This run uses the IHP SG13G2 PDK with a modified .lib file. The gates' delay, capacitance and power values were changed, so the results differ from those of the original IHP SG13G2. The other PDK files (.lef, .gds, wire RC) are unchanged.

## config.mk

```make
export PLATFORM = ihp-sg13g2
export DESIGN_NAME = sqr_repeat_ctrl
export DESIGN_NICKNAME = d
export VERILOG_FILES = /design/src/rtl/sqr_repeat_ctrl.sv
export SDC_FILE = /design/constraint.sdc
export NUM_CORES = 1
export LEC_CHECK = 0
export ABC_AREA = 1
export BUFFER_PORTS_ARGS = -buffer_cell sg13g2_buf_2
export CAP_MARGIN = 15
export CORE_UTILIZATION = 57
export CTS_BUF_LIST = sg13g2_buf_16
export CTS_CLUSTER_DIAMETER = 100
export CTS_CLUSTER_SIZE = 6
export DETAILED_ROUTE_END_ITERATION = 7
export HOLD_SLACK_MARGIN = 0.12
export LIB_FILES = /design/modified/sg13g2_stdcell_typ_1p20V_25C.lib
export PLACE_DENSITY_LB_ADDON = 0.12
export SETUP_SLACK_MARGIN = 0.05
export SLEW_MARGIN = 20
export SYNTH_ARGS = -nofsm -noshare
export SYNTH_HDL_FRONTEND = slang
export SYNTH_SLANG_ARGS = --single-unit
```

## constraint.sdc

```tcl
create_clock -name clk -period 2.81 [get_ports clk]
set_input_delay 0.4215 -clock clk [delete_from_list [all_inputs] [get_ports clk]]
set_output_delay 0.4215 -clock clk [all_outputs]
set_load 0.05 [all_outputs]
```

## src/rtl/sqr_repeat_ctrl.sv

```systemverilog
// Repeat-squaring sequencer: looks up a repeat count in the external ROM, then
// issues that many single-squaring requests, one outstanding at a time.
module sqr_repeat_ctrl #(
    parameter int ADDR_W = 3,
    parameter int CNT_W  = 16
) (
    input  logic              clk,
    input  logic              rst,
    input  logic              start,
    input  logic [ADDR_W-1:0] sel,
    input  logic              abort,
    output logic [ADDR_W-1:0] rom_addr,
    input  logic [CNT_W-1:0]  rom_dout,
    output logic              sq_en,
    input  logic              sq_ack,
    output logic              busy,
    output logic              done,
    output logic [CNT_W-1:0]  remaining
);

    // state  | meaning
    // S_IDLE | waiting for start; rom_addr keeps the last accepted sel
    // S_LOAD | ROM data valid for rom_addr; latch the repeat count
    // S_RUN  | one-cycle sq_en request to the squarer
    // S_WAIT | waiting for sq_ack of the outstanding request
    // S_DONE | one-cycle done pulse
    typedef enum logic [2:0] {
        S_IDLE,
        S_LOAD,
        S_RUN,
        S_WAIT,
        S_DONE
    } state_t;

    state_t            state, state_nxt;
    logic [ADDR_W-1:0] addr_nxt;
    logic [CNT_W-1:0]  rem_nxt;

    always_ff @(posedge clk or posedge rst) begin
        if (rst) begin
            state     <= S_IDLE;
            rom_addr  <= '0;
            remaining <= '0;
        end else begin
            state     <= state_nxt;
            rom_addr  <= addr_nxt;
            remaining <= rem_nxt;
        end
    end

    always_comb begin
        state_nxt = state;
        addr_nxt  = rom_addr;
        rem_nxt   = remaining;
        case (state)
            S_IDLE: begin
                if (start) begin
                    addr_nxt  = sel;
                    state_nxt = S_LOAD;
                end
            end
            S_LOAD: begin
                if (abort) begin
                    rem_nxt   = '0;
                    state_nxt = S_IDLE;
                end else begin
                    rem_nxt   = rom_dout;
                    state_nxt = (rom_dout == '0) ? S_DONE : S_RUN;
                end
            end
            S_RUN: begin
                // an ack coinciding with the request itself is not ours
                if (abort) begin
                    rem_nxt   = '0;
                    state_nxt = S_IDLE;
                end else begin
                    state_nxt = S_WAIT;
                end
            end
            S_WAIT: begin
                if (abort) begin
                    rem_nxt   = '0;
                    state_nxt = S_IDLE;
                end else if (sq_ack) begin
                    if (remaining != '0) begin
                        rem_nxt = remaining - CNT_W'(1);
                    end
                    state_nxt = (remaining <= CNT_W'(1)) ? S_DONE : S_RUN;
                end
            end
            S_DONE: begin
                state_nxt = S_IDLE;
            end
            default: begin
                state_nxt = S_IDLE;
            end
        endcase
    end

    assign sq_en = (state == S_RUN);
    assign busy  = (state == S_LOAD) || (state == S_RUN) || (state == S_WAIT);
    assign done  = (state == S_DONE);

endmodule

```

## ihp-sg13g2_excerpts/config.mk

```make
# From ihp-sg13g2/config.mk (excerpt)
# The design's config.mk overrides what is set with ?=.
export DONT_USE_CELLS += \
sg13g2_lgcp_1 \
sg13g2_sighold \
sg13g2_slgcp_1 \
sg13g2_dfrbp_2
export IO_PLACER_V ?= Metal2
export IO_PLACER_H ?= Metal3
export CORE_MARGIN ?= 17.5
export PLACE_DENSITY ?= 0.65
export MIN_ROUTING_LAYER    ?= Metal2
export MAX_ROUTING_LAYER    ?= Metal5
```

## ihp-sg13g2_excerpts/tech.lef

```lef
# From ihp-sg13g2/lef/sg13g2_tech.lef (excerpt)
LAYER Metal2
  TYPE ROUTING ;
  DIRECTION VERTICAL ;
  PITCH 0.48 ;
  WIDTH 0.20 ;
END Metal2
LAYER Metal3
  TYPE ROUTING ;
  DIRECTION HORIZONTAL ;
  PITCH 0.42 ;
  WIDTH 0.20 ;
END Metal3
LAYER Metal4
  TYPE ROUTING ;
  DIRECTION VERTICAL ;
  PITCH 0.48 ;
  WIDTH 0.20 ;
END Metal4
LAYER Metal5
  TYPE ROUTING ;
  DIRECTION HORIZONTAL ;
  PITCH 0.42 ;
  WIDTH 0.20 ;
END Metal5
# From ihp-sg13g2/lef/sg13g2_stdcell.lef (excerpt)
SITE CoreSite
  CLASS CORE ;
  SIZE 0.48 BY 3.78 ;
END CoreSite
```

## ihp-sg13g2_excerpts/setRC.tcl

```tcl
# From ihp-sg13g2/setRC.tcl (excerpt)
# Resistance in kohm and capacitance in pF, per um of wire. Final timing uses extracted values instead.
set_layer_rc -layer Metal2 -resistance 2.53519E-03 -capacitance 1.69121E-04
set_layer_rc -layer Metal3 -resistance 1.54329E-03 -capacitance 1.82832E-04
set_layer_rc -layer Metal4 -resistance 6.31424E-04 -capacitance 1.66454E-04
set_layer_rc -layer Metal5 -resistance 6.84051E-04 -capacitance 8.57431E-05
set_wire_rc -signal -resistance 2.07259E-03 -capacitance 1.73072E-04
set_wire_rc -clock -resistance 2.48603E-03 -capacitance 1.44812E-04
```

## ihp-sg13g2_excerpts/modified/cells.lib

```liberty
/* Modified .lib (not the original IHP SG13G2 values) */
/* An excerpt, not the whole library; the values are the modified ones that the flow read. Cells:
   for some kinds of gate, the type with the most total area after synthesis (run 1). It also covers
   part of the worst setup path after layout (run 1). Delay tables are given for some arcs of that
   path, cut to the rows and columns near its slews and loads. Where several tables fit an arc's
   edges, the slowest sets its delay; tables that set no delay on this path are left out. Further
   tables are examples, with their first few index points only. Other cells, attributes and tables
   are omitted. */
/* /design/modified/sg13g2_stdcell_typ_1p20V_25C.lib (modified) */
library (sg13g2_stdcell_typ_1p20V_25C) {
  delay_model : table_lookup;
  capacitive_load_unit (1,pf);
  leakage_power_unit : "1pW";
  time_unit : "1ns";
  voltage_unit : "1V";
  input_threshold_pct_fall : 50;
  input_threshold_pct_rise : 50;
  nom_voltage : 1.2;
  output_threshold_pct_fall : 50;
  output_threshold_pct_rise : 50;
  slew_lower_threshold_pct_fall : 20;
  slew_lower_threshold_pct_rise : 20;
  slew_upper_threshold_pct_fall : 80;
  slew_upper_threshold_pct_rise : 80;
  power_lut_template (POWER_7x7ds1) {
    variable_1 : input_transition_time;
    variable_2 : total_output_net_capacitance;
  }
  lu_table_template (TIMING_DELAY_7x7ds1) {
    variable_1 : input_net_transition;
    variable_2 : total_output_net_capacitance;
  }
  power_lut_template (passive_POWER_7x1ds1) {
    variable_1 : input_transition_time;
  }
  cell (sg13g2_a21oi_1) {
    area : 9.072;
    cell_leakage_power : 88.1473;
    pin (Y) {
      direction : "output";
      function : "!((A1*A2)+B1)";
      timing () {
        related_pin : "B1";
        timing_sense : negative_unate;
        timing_type : combinational;
        when : "(A1 * !A2)";
        cell_fall (TIMING_DELAY_7x7ds1) {
          index_1 ("0.0186, 0.0966, 0.174");
          index_2 ("0.001, 0.0234, 0.039");
          values ( \
            "0.0166958, 0.0557648, 0.08181", \
            "0.0330364, 0.0903923, 0.118711", \
            "0.0417318, 0.116264, 0.149465" \
          );
        }
      }
      internal_power () {
        related_pin : "B1";
        rise_power (POWER_7x7ds1) {
          index_1 ("0.0186, 0.0966, 0.174");
          index_2 ("0.001, 0.0234");
          values ( \
            "0.00293236, 0.00351742", \
            "0.00285463, 0.00319201", \
            "0.00305599, 0.00309192" \
          );
        }
      }
    }
    pin (A1) {
      direction : "input";
      capacitance : 0.00382768;
      rise_capacitance : 0.00379212;
      fall_capacitance : 0.00386324;
    }
    pin (A2) {
      direction : "input";
      capacitance : 0.00387285;
      rise_capacitance : 0.00393169;
      fall_capacitance : 0.00381401;
    }
    pin (B1) {
      direction : "input";
      capacitance : 0.00365543;
      rise_capacitance : 0.00374498;
      fall_capacitance : 0.00356589;
    }
  }
  cell (sg13g2_and2_1) {
    area : 9.072;
    cell_leakage_power : 64.6767;
    pin (X) {
      direction : "output";
      function : "(A*B)";
      timing () {
        related_pin : "A";
        timing_sense : positive_unate;
        timing_type : combinational;
        cell_rise (TIMING_DELAY_7x7ds1) {
          index_1 ("0.0186, 0.0966");
          index_2 ("0.001, 0.0234");
          values ( \
            "0.0563529, 0.11482", \
            "0.0837141, 0.143008" \
          );
        }
      }
    }
    pin (A) {
      direction : "input";
      capacitance : 0.00373756;
      rise_capacitance : 0.00374022;
      fall_capacitance : 0.00373489;
    }
    pin (B) {
      direction : "input";
      capacitance : 0.0037281;
      rise_capacitance : 0.00380656;
      fall_capacitance : 0.00364963;
    }
  }
  cell (sg13g2_buf_1) {
    area : 7.2576;
    pin (X) {
      direction : "output";
      function : "A";
      timing () {
        related_pin : "A";
        timing_sense : positive_unate;
        timing_type : combinational;
        cell_fall (TIMING_DELAY_7x7ds1) {
          index_1 ("0.0186, 0.0966, 0.174");
          index_2 ("0.0234, 0.039, 0.0648");
          values ( \
            "0.0992597, 0.131352, 0.184155", \
            "0.130765, 0.162918, 0.215763", \
            "0.150387, 0.18264, 0.235626" \
          );
        }
      }
    }
    pin (A) {
      direction : "input";
      capacitance : 0.00237656;
      rise_capacitance : 0.00240737;
      fall_capacitance : 0.00234575;
    }
  }
  cell (sg13g2_buf_8) {
    area : 23.5872;
    cell_leakage_power : 512.591;
    pin (X) {
      direction : "output";
      function : "A";
    }
    pin (A) {
      direction : "input";
      capacitance : 0.00899407;
      rise_capacitance : 0.00914429;
      fall_capacitance : 0.00884386;
    }
  }
  cell (sg13g2_dfrbpq_1) {
    area : 48.9888;
    cell_leakage_power : 403.308;
    pin (Q) {
      direction : "output";
      function : "IQ";
      timing () {
        related_pin : "CLK";
        timing_sense : non_unate;
        timing_type : rising_edge;
        cell_fall (TIMING_DELAY_7x7ds1) {
          index_1 ("0.0186, 0.0966");
          index_2 ("0.001, 0.0234, 0.039");
          values ( \
            "0.151199, 0.204936, 0.238856", \
            "0.188056, 0.241916, 0.275971" \
          );
        }
      }
    }
    pin (CLK) {
      direction : "input";
      capacitance : 0.00288047;
      rise_capacitance : 0.00308812;
      fall_capacitance : 0.0026382;
      internal_power () {
        rise_power (passive_POWER_7x1ds1) {
          index_1 ("0.0186, 0.0966");
          values ( \
            "0.0135876, 0.0131124" \
          );
        }
      }
    }
    pin (D) {
      direction : "input";
      capacitance : 0.0014764;
      rise_capacitance : 0.00146591;
      fall_capacitance : 0.00148691;
    }
    pin (RESET_B) {
      direction : "input";
      capacitance : 0.00529013;
      rise_capacitance : 0.00530045;
      fall_capacitance : 0.00528152;
    }
    ff (IQ,IQN) {
      clear : "RESET_B'";
      clocked_on : "CLK";
      next_state : "D";
    }
  }
  cell (sg13g2_inv_1) {
    area : 5.4432;
    cell_leakage_power : 32.7617;
    pin (Y) {
      direction : "output";
      function : "!(A)";
    }
    pin (A) {
      direction : "input";
      capacitance : 0.00387106;
      rise_capacitance : 0.00394092;
      fall_capacitance : 0.00380121;
    }
  }
  cell (sg13g2_inv_8) {
    area : 18.144;
    pin (Y) {
      direction : "output";
      function : "!(A)";
      timing () {
        related_pin : "A";
        timing_sense : negative_unate;
        timing_type : combinational;
        cell_fall (TIMING_DELAY_7x7ds1) {
          index_1 ("0.0186, 0.0966");
          index_2 ("0.001, 0.1872");
          values ( \
            "0.0178496, 0.0809921", \
            "0.034815, 0.132032" \
          );
        }
      }
    }
    pin (A) {
      direction : "input";
      capacitance : 0.0303084;
      rise_capacitance : 0.0308503;
      fall_capacitance : 0.0297666;
    }
  }
  cell (sg13g2_mux2_1) {
    area : 18.144;
    cell_leakage_power : 110.853;
    pin (X) {
      direction : "output";
      function : "(!S*A0)+(S*A1)";
      timing () {
        related_pin : "A0";
        timing_sense : positive_unate;
        timing_type : combinational;
        cell_rise (TIMING_DELAY_7x7ds1) {
          index_1 ("0.0186, 0.0966");
          index_2 ("0.001, 0.0234, 0.039");
          values ( \
            "0.0505456, 0.0957274, 0.124127", \
            "0.0732667, 0.118661, 0.147123" \
          );
        }
      }
    }
    pin (A0) {
      direction : "input";
      capacitance : 0.00316983;
      rise_capacitance : 0.00321823;
      fall_capacitance : 0.00312141;
    }
    pin (A1) {
      direction : "input";
      capacitance : 0.00328846;
      rise_capacitance : 0.00333667;
      fall_capacitance : 0.00324024;
    }
    pin (S) {
      direction : "input";
      capacitance : 0.00575735;
      rise_capacitance : 0.00581011;
      fall_capacitance : 0.00570459;
    }
  }
  cell (sg13g2_nand2_1) {
    area : 7.2576;
    cell_leakage_power : 35.7481;
    pin (Y) {
      direction : "output";
      function : "!(A*B)";
      internal_power () {
        related_pin : "B";
        rise_power (POWER_7x7ds1) {
          index_1 ("0.0186, 0.0966, 0.174");
          index_2 ("0.001, 0.0234, 0.039");
          values ( \
            "0.00274295, 0.00295042, 0.00291571", \
            "0.00252844, 0.002759, 0.00276631", \
            "0.00269203, 0.00267228, 0.00272446" \
          );
        }
      }
    }
    pin (A) {
      direction : "input";
      capacitance : 0.0043289;
      rise_capacitance : 0.00439146;
      fall_capacitance : 0.00426633;
    }
    pin (B) {
      direction : "input";
      capacitance : 0.00446718;
      rise_capacitance : 0.00464405;
      fall_capacitance : 0.0042903;
    }
  }
  cell (sg13g2_nand2_2) {
    area : 10.8864;
    pin (Y) {
      direction : "output";
      function : "!(A*B)";
      timing () {
        related_pin : "A";
        timing_sense : negative_unate;
        timing_type : combinational;
        cell_rise (TIMING_DELAY_7x7ds1) {
          index_1 ("0.0966, 0.174");
          index_2 ("0.001, 0.0468, 0.078, 0.1296");
          values ( \
            "0.0257215, 0.0853723, 0.114992, 0.162527", \
            "0.0316297, 0.107556, 0.140681, 0.190073" \
          );
        }
        cell_fall (TIMING_DELAY_7x7ds1) {
          index_1 ("0.0966, 0.174, 0.3294");
          index_2 ("0.001, 0.0468");
          values ( \
            "0.0321184, 0.112124", \
            "0.0399032, 0.135856", \
            "0.0503814, 0.173195" \
          );
        }
      }
    }
    pin (A) {
      direction : "input";
      capacitance : 0.00838743;
      rise_capacitance : 0.00852633;
      fall_capacitance : 0.00824854;
    }
    pin (B) {
      direction : "input";
      capacitance : 0.0085697;
      rise_capacitance : 0.00892847;
      fall_capacitance : 0.00821093;
    }
  }
  cell (sg13g2_nor2_2) {
    area : 10.8864;
    cell_leakage_power : 101.175;
    pin (Y) {
      direction : "output";
      function : "!(A+B)";
      timing () {
        related_pin : "B";
        timing_sense : negative_unate;
        timing_type : combinational;
        cell_rise (TIMING_DELAY_7x7ds1) {
          index_1 ("0.0186, 0.0966, 0.174");
          index_2 ("0.001, 0.0234, 0.039, 0.0648");
          values ( \
            "0.0310609, 0.0993172, 0.144975, 0.219761", \
            "0.0515849, 0.133242, 0.179925, 0.255235", \
            "0.062146, 0.161613, 0.212425, 0.289809" \
          );
        }
      }
    }
    pin (A) {
      direction : "input";
      capacitance : 0.00870498;
      rise_capacitance : 0.0086364;
      fall_capacitance : 0.00877356;
    }
    pin (B) {
      direction : "input";
      capacitance : 0.00840648;
      rise_capacitance : 0.00862668;
      fall_capacitance : 0.00818626;
    }
  }
  cell (sg13g2_o21ai_1) {
    area : 9.072;
    cell_leakage_power : 89.9144;
    pin (Y) {
      direction : "output";
      function : "!((A1+A2)*B1)";
      timing () {
        related_pin : "A1";
        timing_sense : negative_unate;
        timing_type : combinational;
        cell_rise (TIMING_DELAY_7x7ds1) {
          index_1 ("0.0186, 0.0966, 0.174");
          index_2 ("0.001, 0.0234");
          values ( \
            "0.0815466, 0.272825", \
            "0.116325, 0.312359", \
            "0.138938, 0.346193" \
          );
        }
      }
    }
    pin (A1) {
      direction : "input";
      capacitance : 0.00458531;
      rise_capacitance : 0.00471128;
      fall_capacitance : 0.00445933;
    }
    pin (A2) {
      direction : "input";
      capacitance : 0.00454322;
      rise_capacitance : 0.00479745;
      fall_capacitance : 0.00428898;
    }
    pin (B1) {
      direction : "input";
      capacitance : 0.0043651;
      rise_capacitance : 0.00448748;
      fall_capacitance : 0.00424271;
    }
  }
  cell (sg13g2_xnor2_1) {
    area : 14.5152;
    cell_leakage_power : 97.3835;
    pin (Y) {
      direction : "output";
      function : "!(A^B)";
      timing () {
        related_pin : "A";
        timing_sense : non_unate;
        timing_type : combinational;
        cell_rise (TIMING_DELAY_7x7ds1) {
          index_1 ("0.0186, 0.0966");
          index_2 ("0.001, 0.0234");
          values ( \
            "0.041341, 0.141675", \
            "0.0622727, 0.166123" \
          );
        }
      }
    }
    pin (A) {
      direction : "input";
      capacitance : 0.00618397;
      rise_capacitance : 0.00622048;
      fall_capacitance : 0.00614746;
    }
    pin (B) {
      direction : "input";
      capacitance : 0.00559714;
      rise_capacitance : 0.00562057;
      fall_capacitance : 0.00557371;
    }
  }
}
```

Results with the modified .lib:
### Cells and area after synthesis (run 1), for the excerpt's cell types

Instances and area
* dfrbpq_1: count 22, area of all instances 1077.8 µm²
* nand2_1: count 37, area of all instances 268.5 µm²
* a21oi_1: count 24, area of all instances 217.7 µm²
* inv_1: count 23, area of all instances 125.2 µm²
* nor2_2: count 10, area of all instances 108.9 µm²
* xnor2_1: count 5, area of all instances 72.6 µm²
* mux2_1: count 3, area of all instances 54.4 µm²
* buf_8: count 2, area of all instances 47.2 µm²
* o21ai_1: count 3, area of all instances 27.2 µm²
* nand2_2: count 2, area of all instances 21.8 µm²
* inv_8: count 1, area of all instances 18.1 µm²
* and2_1: count 1, area of all instances 9.1 µm²
* buf_1: count 1, area of all instances 7.3 µm²
* types not in the excerpt (12): count 52, area of all instances 556.6 µm²
* total: count 186, area of all instances 2612.4 µm²

### Worst setup path after layout (run 1), arc by arc

Extracted parasitics: loads include the wires, and delays are computed at the effective capacitance, not at the whole load.

* path kind: reg2reg
* clock arrival at the launching flip-flop: 0.1223 ns

Arcs
* dfrbpq_1: pins CLK->Q, transitions rise->fall, wire delay to the input 0.0000 ns, slew at the input 0.0198 ns, output load 0.0374 pF, arc delay 0.2356 ns
* nor2_2: pins B->Y, transitions fall->rise, wire delay to the input 0.0006 ns, slew at the input 0.1174 ns, output load 0.0186 pF, arc delay 0.1221 ns
* nand2_2: pins A->Y, transitions rise->fall, wire delay to the input 0.0002 ns, slew at the input 0.1056 ns, output load 0.0269 pF, arc delay 0.0791 ns
* nor2_2: pins B->Y, transitions fall->rise, wire delay to the input 0.0003 ns, slew at the input 0.0672 ns, output load 0.0491 pF, arc delay 0.1957 ns
* nand4_1: pins A->Y, transitions rise->fall, wire delay to the input 0.0006 ns, slew at the input 0.2148 ns, output load 0.0094 pF, arc delay 0.1232 ns
* nand2_2: pins A->Y, transitions fall->rise, wire delay to the input 0.0001 ns, slew at the input 0.1042 ns, output load 0.0593 pF, arc delay 0.0992 ns
* inv_8: pins A->Y, transitions rise->fall, wire delay to the input 0.0006 ns, slew at the input 0.0885 ns, output load 0.0311 pF, arc delay 0.0482 ns
* buf_1: pins A->X, transitions fall->fall, wire delay to the input 0.0001 ns, slew at the input 0.0320 ns, output load 0.0541 pF, arc delay 0.1668 ns
* buf_1: pins A->X, transitions fall->fall, wire delay to the input 0.0014 ns, slew at the input 0.1578 ns, output load 0.0565 pF, arc delay 0.2139 ns
* nor2_2: pins B->Y, transitions fall->rise, wire delay to the input 0.0008 ns, slew at the input 0.1649 ns, output load 0.0052 pF, arc delay 0.0790 ns
* a21oi_1: pins B1->Y, transitions rise->fall, wire delay to the input 0.0000 ns, slew at the input 0.0630 ns, output load 0.0042 pF, arc delay 0.0330 ns

* data arrival time: 1.5228 ns
* required time: 2.8086 ns
* path slack: 1.2858 ns

Results with the modified .lib:
==> results.yml, run 1 <==
timing:
  setup_violations: 0
  slew_headroom_pct: 80.4
  finalCritPeriodShare_pct: 54.2
  tightest_slew_ns: 0.491
  fin_crit_ns: 1.52
  fin_skew_ns: 0.00186
  max_freq_mhz: 656
  drv_fanout: 0
  slew_viol_final: 0
  finalHoldViolCount: 0
  tns_ns: 0
  holdWs_ns: 0.276
  rsz0062_at_grt: "false"
run_status:
  outcome: "completed"
synth:
  yosysMostFrequentCell: "nand2_1"
  synth_commonest_cells: "37 x nand2_1, 24 x a21oi_1, 23 x inv_1"
  netlist.area_leader.share_pct: 41.3
  syn_area_per_cell_um2: 14.0
  synth-seq-cells: 22
  yosysWarnings: 1
  yosysSeqAreaShare_pct: 41.3
  yosysUniqueCellTypes: 25
  yosys.area.top_type: "dfrbpq_1"
  syn_nets: 210
  synth_flop_cell: "dfrbpq_1"
  syn_area_mm2: 0.00261
  synth_cells: 186
  yosys-top-cells-area: "dfrbpq_1 41%, nand2_1 10%, a21oi_1 8.3%"
clock_tree:
  ctsResizeCount: 0
  ctsHoldBuffers: 0
  h-tree-depth: 2
  post-cts-setup-buffer-count: 0
  numCtsBuffers: 5
  cts.clk_slew.worst_paths_ns: 0.02
  worstSkewPairLatency_ns: 0.12
  cts_max_path_buffers: 2
  cts.sinks: 22
  cts_tree: "done"
  cts_root_buf: "buf_16"
setup_path:
  cpPeakStageDelay_ns: 0.24
  end_kind: "register"
  r2r-start: "remaining[1]$_DFFE_PP0P_"
  cpMostUsedCell: "nor2_2"
  worstSetupPathType: "reg2reg"
  path_delay_family: "simple AND/OR/NAND/NOR gates"
  arrival_ns: 1.52
  cp-startpoint: "remaining[1]$_DFFE_PP0P_"
  cp_data_required_time_ns: 2.81
  cp_slowest_cell: "dfrbpq_1"
  start_kind: "register"
  critPathMaxFanout: 8
  crit_chain: "nor2_2 -> nand2_2 -> nor2_2 -> nand4_1 -> nand2_2 -> inv_8 -> buf_1 -> buf_1 -> nor2_2 -> a21oi_1"
  worst-path-buf-inv: 3
route:
  drt_wl_total_um: 5450
  vias: 1440
  dr_wl_metal4_um: 179
  drt_pass1_iterations: 4
  drc: 0
  wl_metal3_um: 2310
  drt-metal2-wl_um: 2960
  drtIter0Drc: 103
  wl_per_cell_um: 22.4
  ant_nets: 0
  viasPerCell: 5.93
finish:
  nNetsFinal: 267
  drive_gt1_share_pct: 26.3
  syn_to_final_growth_pct: 23.1
  n_antenna_cell: 0
floorplan:
  ioPinCount: 46
  rows: 17
  fp.dieArea_mm2: 0.0105
  num_tap_cells: 0
  fp.dieW_um: 103
  initial_core_util_pct: 60.5
  core_area_mm2: 0.00432
  dieHeight_um: 103
grt:
  grt_pass1_vias: 1445
  grt_overflow: 0
  grt_usage_pct: 7.53
  grt_max_degree: 9
  grt_pass1_wl_um: 8910
  antenna_found_initial: 0
placed_design:
  dp_hpwl_um: 4540
  numPortBuffers: 45
  gp_congestion: 0.505
power:
  peakVddDrop_mv: 5.14
  powerDensity_mw_per_mm2: 679
  p_leak_nw: 60.2
worst_hold_path:
  hp-class: "reg2reg"
  hold_path_startpoint: "rom_addr[0]$_DFFE_PP0P_"
job:
  drv_cap: 0
layout make-up:
type / instances / area (um^2)
multi-input cells: 135 / 1280
fillers: 210 / 1100
flip-flops and latches: 22 / 1080
repair buffers: 55 / 481
clock buffers: 5 / 227
inverters: 24 / 143
clock inverters: 2 / 10.9
layer usage:
| layer | vias up | part of all wire, % | global-route usage (%) |
|---|---|---|---|
| Metal5 | - | 0 | 0 |
| Metal2 | 645 | 54 | 20.6 |
| Metal1 | 755 | - | - |
| Metal3 | 40 | 42 | 10.8 |
| Metal4 | 0 | 3.3 | 0 |
layout by cell type (no fill, tap or decap):
cell	instances
buf_2	45
nand2_1	37
inv_1	25
a21oi_1	24
dfrbpq_1	22
nor2_2	10
a22oi_1	10
buf_1	10
nor2_1	9
nand2b_1	7
nand3_1	6
xnor2_1	5
nor4_1	5
buf_16	5
nand4_1	4
nand3b_1	4
nor3_1	3
o21ai_1	3
mux2_1	3
nand2_2	2
nor3_2	1
and2_1	1
inv_8	1
a21o_1	1
report_power, final:
group / switching (mW) / internal [mW] / total (mW)
Combinational: 0.605 / 0.331 / 0.936
Clock: 0.101 / 0.254 / 0.355
Sequential: 0.122 / 0.771 / 0.894
cells by family after synthesis:
| family | Yosys count | share of synthesized area (%) |
|---|---|---|
| and+or+nand+nor | 89 | 30.0 |
| muxes | 3 | 2.08 |
| AOI/OAI and AO/OA | 38 | 14.0 |
| DFF | 22 | 41.3 |
| buffers and inverters | 29 | 9.86 |
| xor gates and xnor gates | 5 | 2.78 |
through the flow:
stage	total power, mW	cell area [um^2]	cells	setup WS, ns	util, %
2_1_floorplan	1.67	2610	186	1.53	-
3_3_place_gp	1.80	2980	236	1.28	69.0
3_5_place_dp	1.83	2980	236	1.20	69.0
4_1_cts	2.19	3220	243	1.29	74.5
5_1_grt	2.28	3220	243	1.15	74.5
6_report	2.18	3220	243	1.29	74.5
final timing paths:
path                            slack (ns)                        end  cells after the start
worst max-delay path                  1.29   remaining[5]$_DFFE_PP0P_                     10
worst max register to register        1.29   remaining[5]$_DFFE_PP0P_                     10
worst min register to register        0.28    rom_addr[0]$_DFFE_PP0P_                      1
min in group asynchronous             0.62   remaining[3]$_DFFE_PP0P_                      2
max in group asynchronous             1.76  remaining[12]$_DFFE_PP0P_                      4
worst min-delay path                  0.28    rom_addr[0]$_DFFE_PP0P_                      1
state kept, by name, summed over array words and instances, names as in the netlist:
register   flops
remaining     16
state          3
rom_addr       3
(Power assumes the default switching activity.)
==> run 2, diff against run 1 <==
CORE_UTILIZATION = 53   (was 57)
clock period = 1.5 ns   (was 2.81 ns; I/O delays follow)
Results with the modified .lib:
==> results.yml, run 2 (same netlist as run 1, synthesis figures left out) <==
run_status:
  outcome: "completed"
placed_design:
  place_ws_ns: 0.178
  gp_congestion: 0.511
  numPortBuffers: 45
  dp_hpwl_um: 4580
power:
  p_leak_nw: 75.3
  total_power_mw: 4.11
  peakVddDrop_mv: 12.3
  powerDensity_mw_per_mm2: 1270
route:
  drc: 0
  viasPerCell: 5.87
  ant_nets: 0
  drt_pass1_iterations: 4
  drtIter0Drc: 138
  drt_wl_total_um: 5650
  vias: 1450
  wl_per_cell_um: 22.9
floorplan:
  initial_core_util_pct: 55.2
  num_tap_cells: 0
  core_area_mm2: 0.00474
  ioPinCount: 46
  fp.dieArea_mm2: 0.0111
  fp.dieW_um: 105
  rows: 18
  dieHeight_um: 105
clock_tree:
  cts_tree: "done"
  ctsHoldBuffers: 0
  cts.clk_slew.worst_paths_ns: 0.02
  cts.sinks: 22
  cts_root_buf: "buf_16"
  numCtsBuffers: 5
  h-tree-depth: 2
  cts_max_path_buffers: 2
  worstSkewPairLatency_ns: 0.12
grt:
  grt_max_degree: 9
  grt_usage_pct: 7.58
  grt_overflow: 0
  grt_pass1_vias: 1438
  antenna_found_initial: 0
  grt_pass1_wl_um: 9030
finish:
  layout_commonest_cell: "buf_2"
  mostFrequentLayoutCells: "45 x buf_2, 37 x nand2_1, 25 x inv_1"
  reg.largest.list: "remaining x16, rom_addr x3, state x3"
  syn_to_final_growth_pct: 24.2
  n_antenna_cell: 0
  nNetsFinal: 271
  regMostFlops: "remaining"
  largest_register_ffs: 16
  drive_gt1_share_pct: 25.9
setup_path:
  arrival_ns: 1.27
  critPathMaxFanout: 8
  cpMostUsedCell: "nand2_1"
  end_kind: "register"
  worst-path-buf-inv: 3
  path_delay_family: "simple AND/OR/NAND/NOR gates"
  worstSetupPathType: "reg2reg"
  cpPeakStageDelay_ns: 0.22
  cp_data_required_time_ns: 1.50
  start_kind: "register"
  cp_slowest_cell: "dfrbpq_1"
  crit_chain: "inv_1 -> nand2_1 -> nor2_1 -> nand2_1 -> nand2_1 -> a21oi_1 -> nand2_2 -> inv_8 -> buf_1 -> nor2_2 -> a21oi_1"
timing:
  slew_viol_final: 0
  finalHoldViolCount: 0
  drv_fanout: 0
  max_freq_mhz: 790
  fin_skew_ns: 0.00132
  fin_crit_ns: 1.27
  tns_ns: 0
  rsz0062_at_grt: "false"
  tightest_slew_ns: 0.440
  layout_setup_ws_ns: 0.234
  setup_violations: 0
  finalCritPeriodShare_pct: 84.4
  slew_headroom_pct: 82.4
job:
  drv_cap: 0
worst_hold_path:
  hp-class: "in2reg"
run 2: cell types whose count changed in the layout (fill, tap and decap cells not counted), sizes merged:
cell  change
buf       +4
run 2: final cells by class:
| type | count | area, um^2 |
|---|---|---|
| repair buffers | 59 | 510 |
| clock buffers | 5 | 227 |
| clock inverters | 2 | 10.9 |
| inverters | 24 | 143 |
| flip-flops and latches | 22 | 1080 |
| fillers | 262 | 1490 |
| multi-input cells | 135 | 1280 |
run 2: timing repair:
item	4_1_cts	5_1_grt
endpoints found under the setup margin	0	2
setup buffers	0	4
gates resized for setup	0	0
run 2: metrics by stage:
| stage | instances | area, um^2 | utilization [%] | hold slack [ns] |
|---|---|---|---|---|
| 2_1_floorplan | 186 | 2610 | - | 0.305 |
| 3_3_place_gp | 236 | 2980 | 62.9 | 0.265 |
| 3_5_place_dp | 236 | 2980 | 62.9 | 0.266 |
| 4_1_cts | 243 | 3220 | 67.9 | 0.245 |
| 5_1_grt | 247 | 3250 | 68.5 | 0.249 |
| 6_report | 247 | 3250 | 68.5 | 0.253 |
run 2: tightest hold or removal path: stages:
cell     delay [ns]
buf_2          0.06
nand2_1        0.03
nand2_1        0.03
run 2: layer usage:
layer	wire (um)	vias up	GRT usage [%]
Metal4	258	0	0.0447
Metal5	0	-	0
Metal3	2380	46	11.2
Metal1	-	756	-
Metal2	3010	648	20.3
run 2: path summary, 6_finish.rpt:
check,slack [ns],cells after the start,endpoint,start
max,0.23,11,remaining[3]$_DFFE_PP0P_,state[2]$_DFFE_PP0P_
min,0.25,3,remaining[15]$_DFFE_PP0P_,rom_dout[15]
max reg2reg,0.23,11,remaining[3]$_DFFE_PP0P_,state[2]$_DFFE_PP0P_
min reg2reg,0.27,1,rom_addr[0]$_DFFE_PP0P_,rom_addr[0]$_DFFE_PP0P_
max in group asynchronous,0.71,3,remaining[14]$_DFFE_PP0P_,rst
min in group asynchronous,0.50,2,remaining[3]$_DFFE_PP0P_,rst
run 2: power breakdown:
group          internal, mW  total [mW]  switching, mW
registers              1.44        1.66          0.220
logic                 0.628        1.78           1.15
clock network         0.476       0.667          0.191
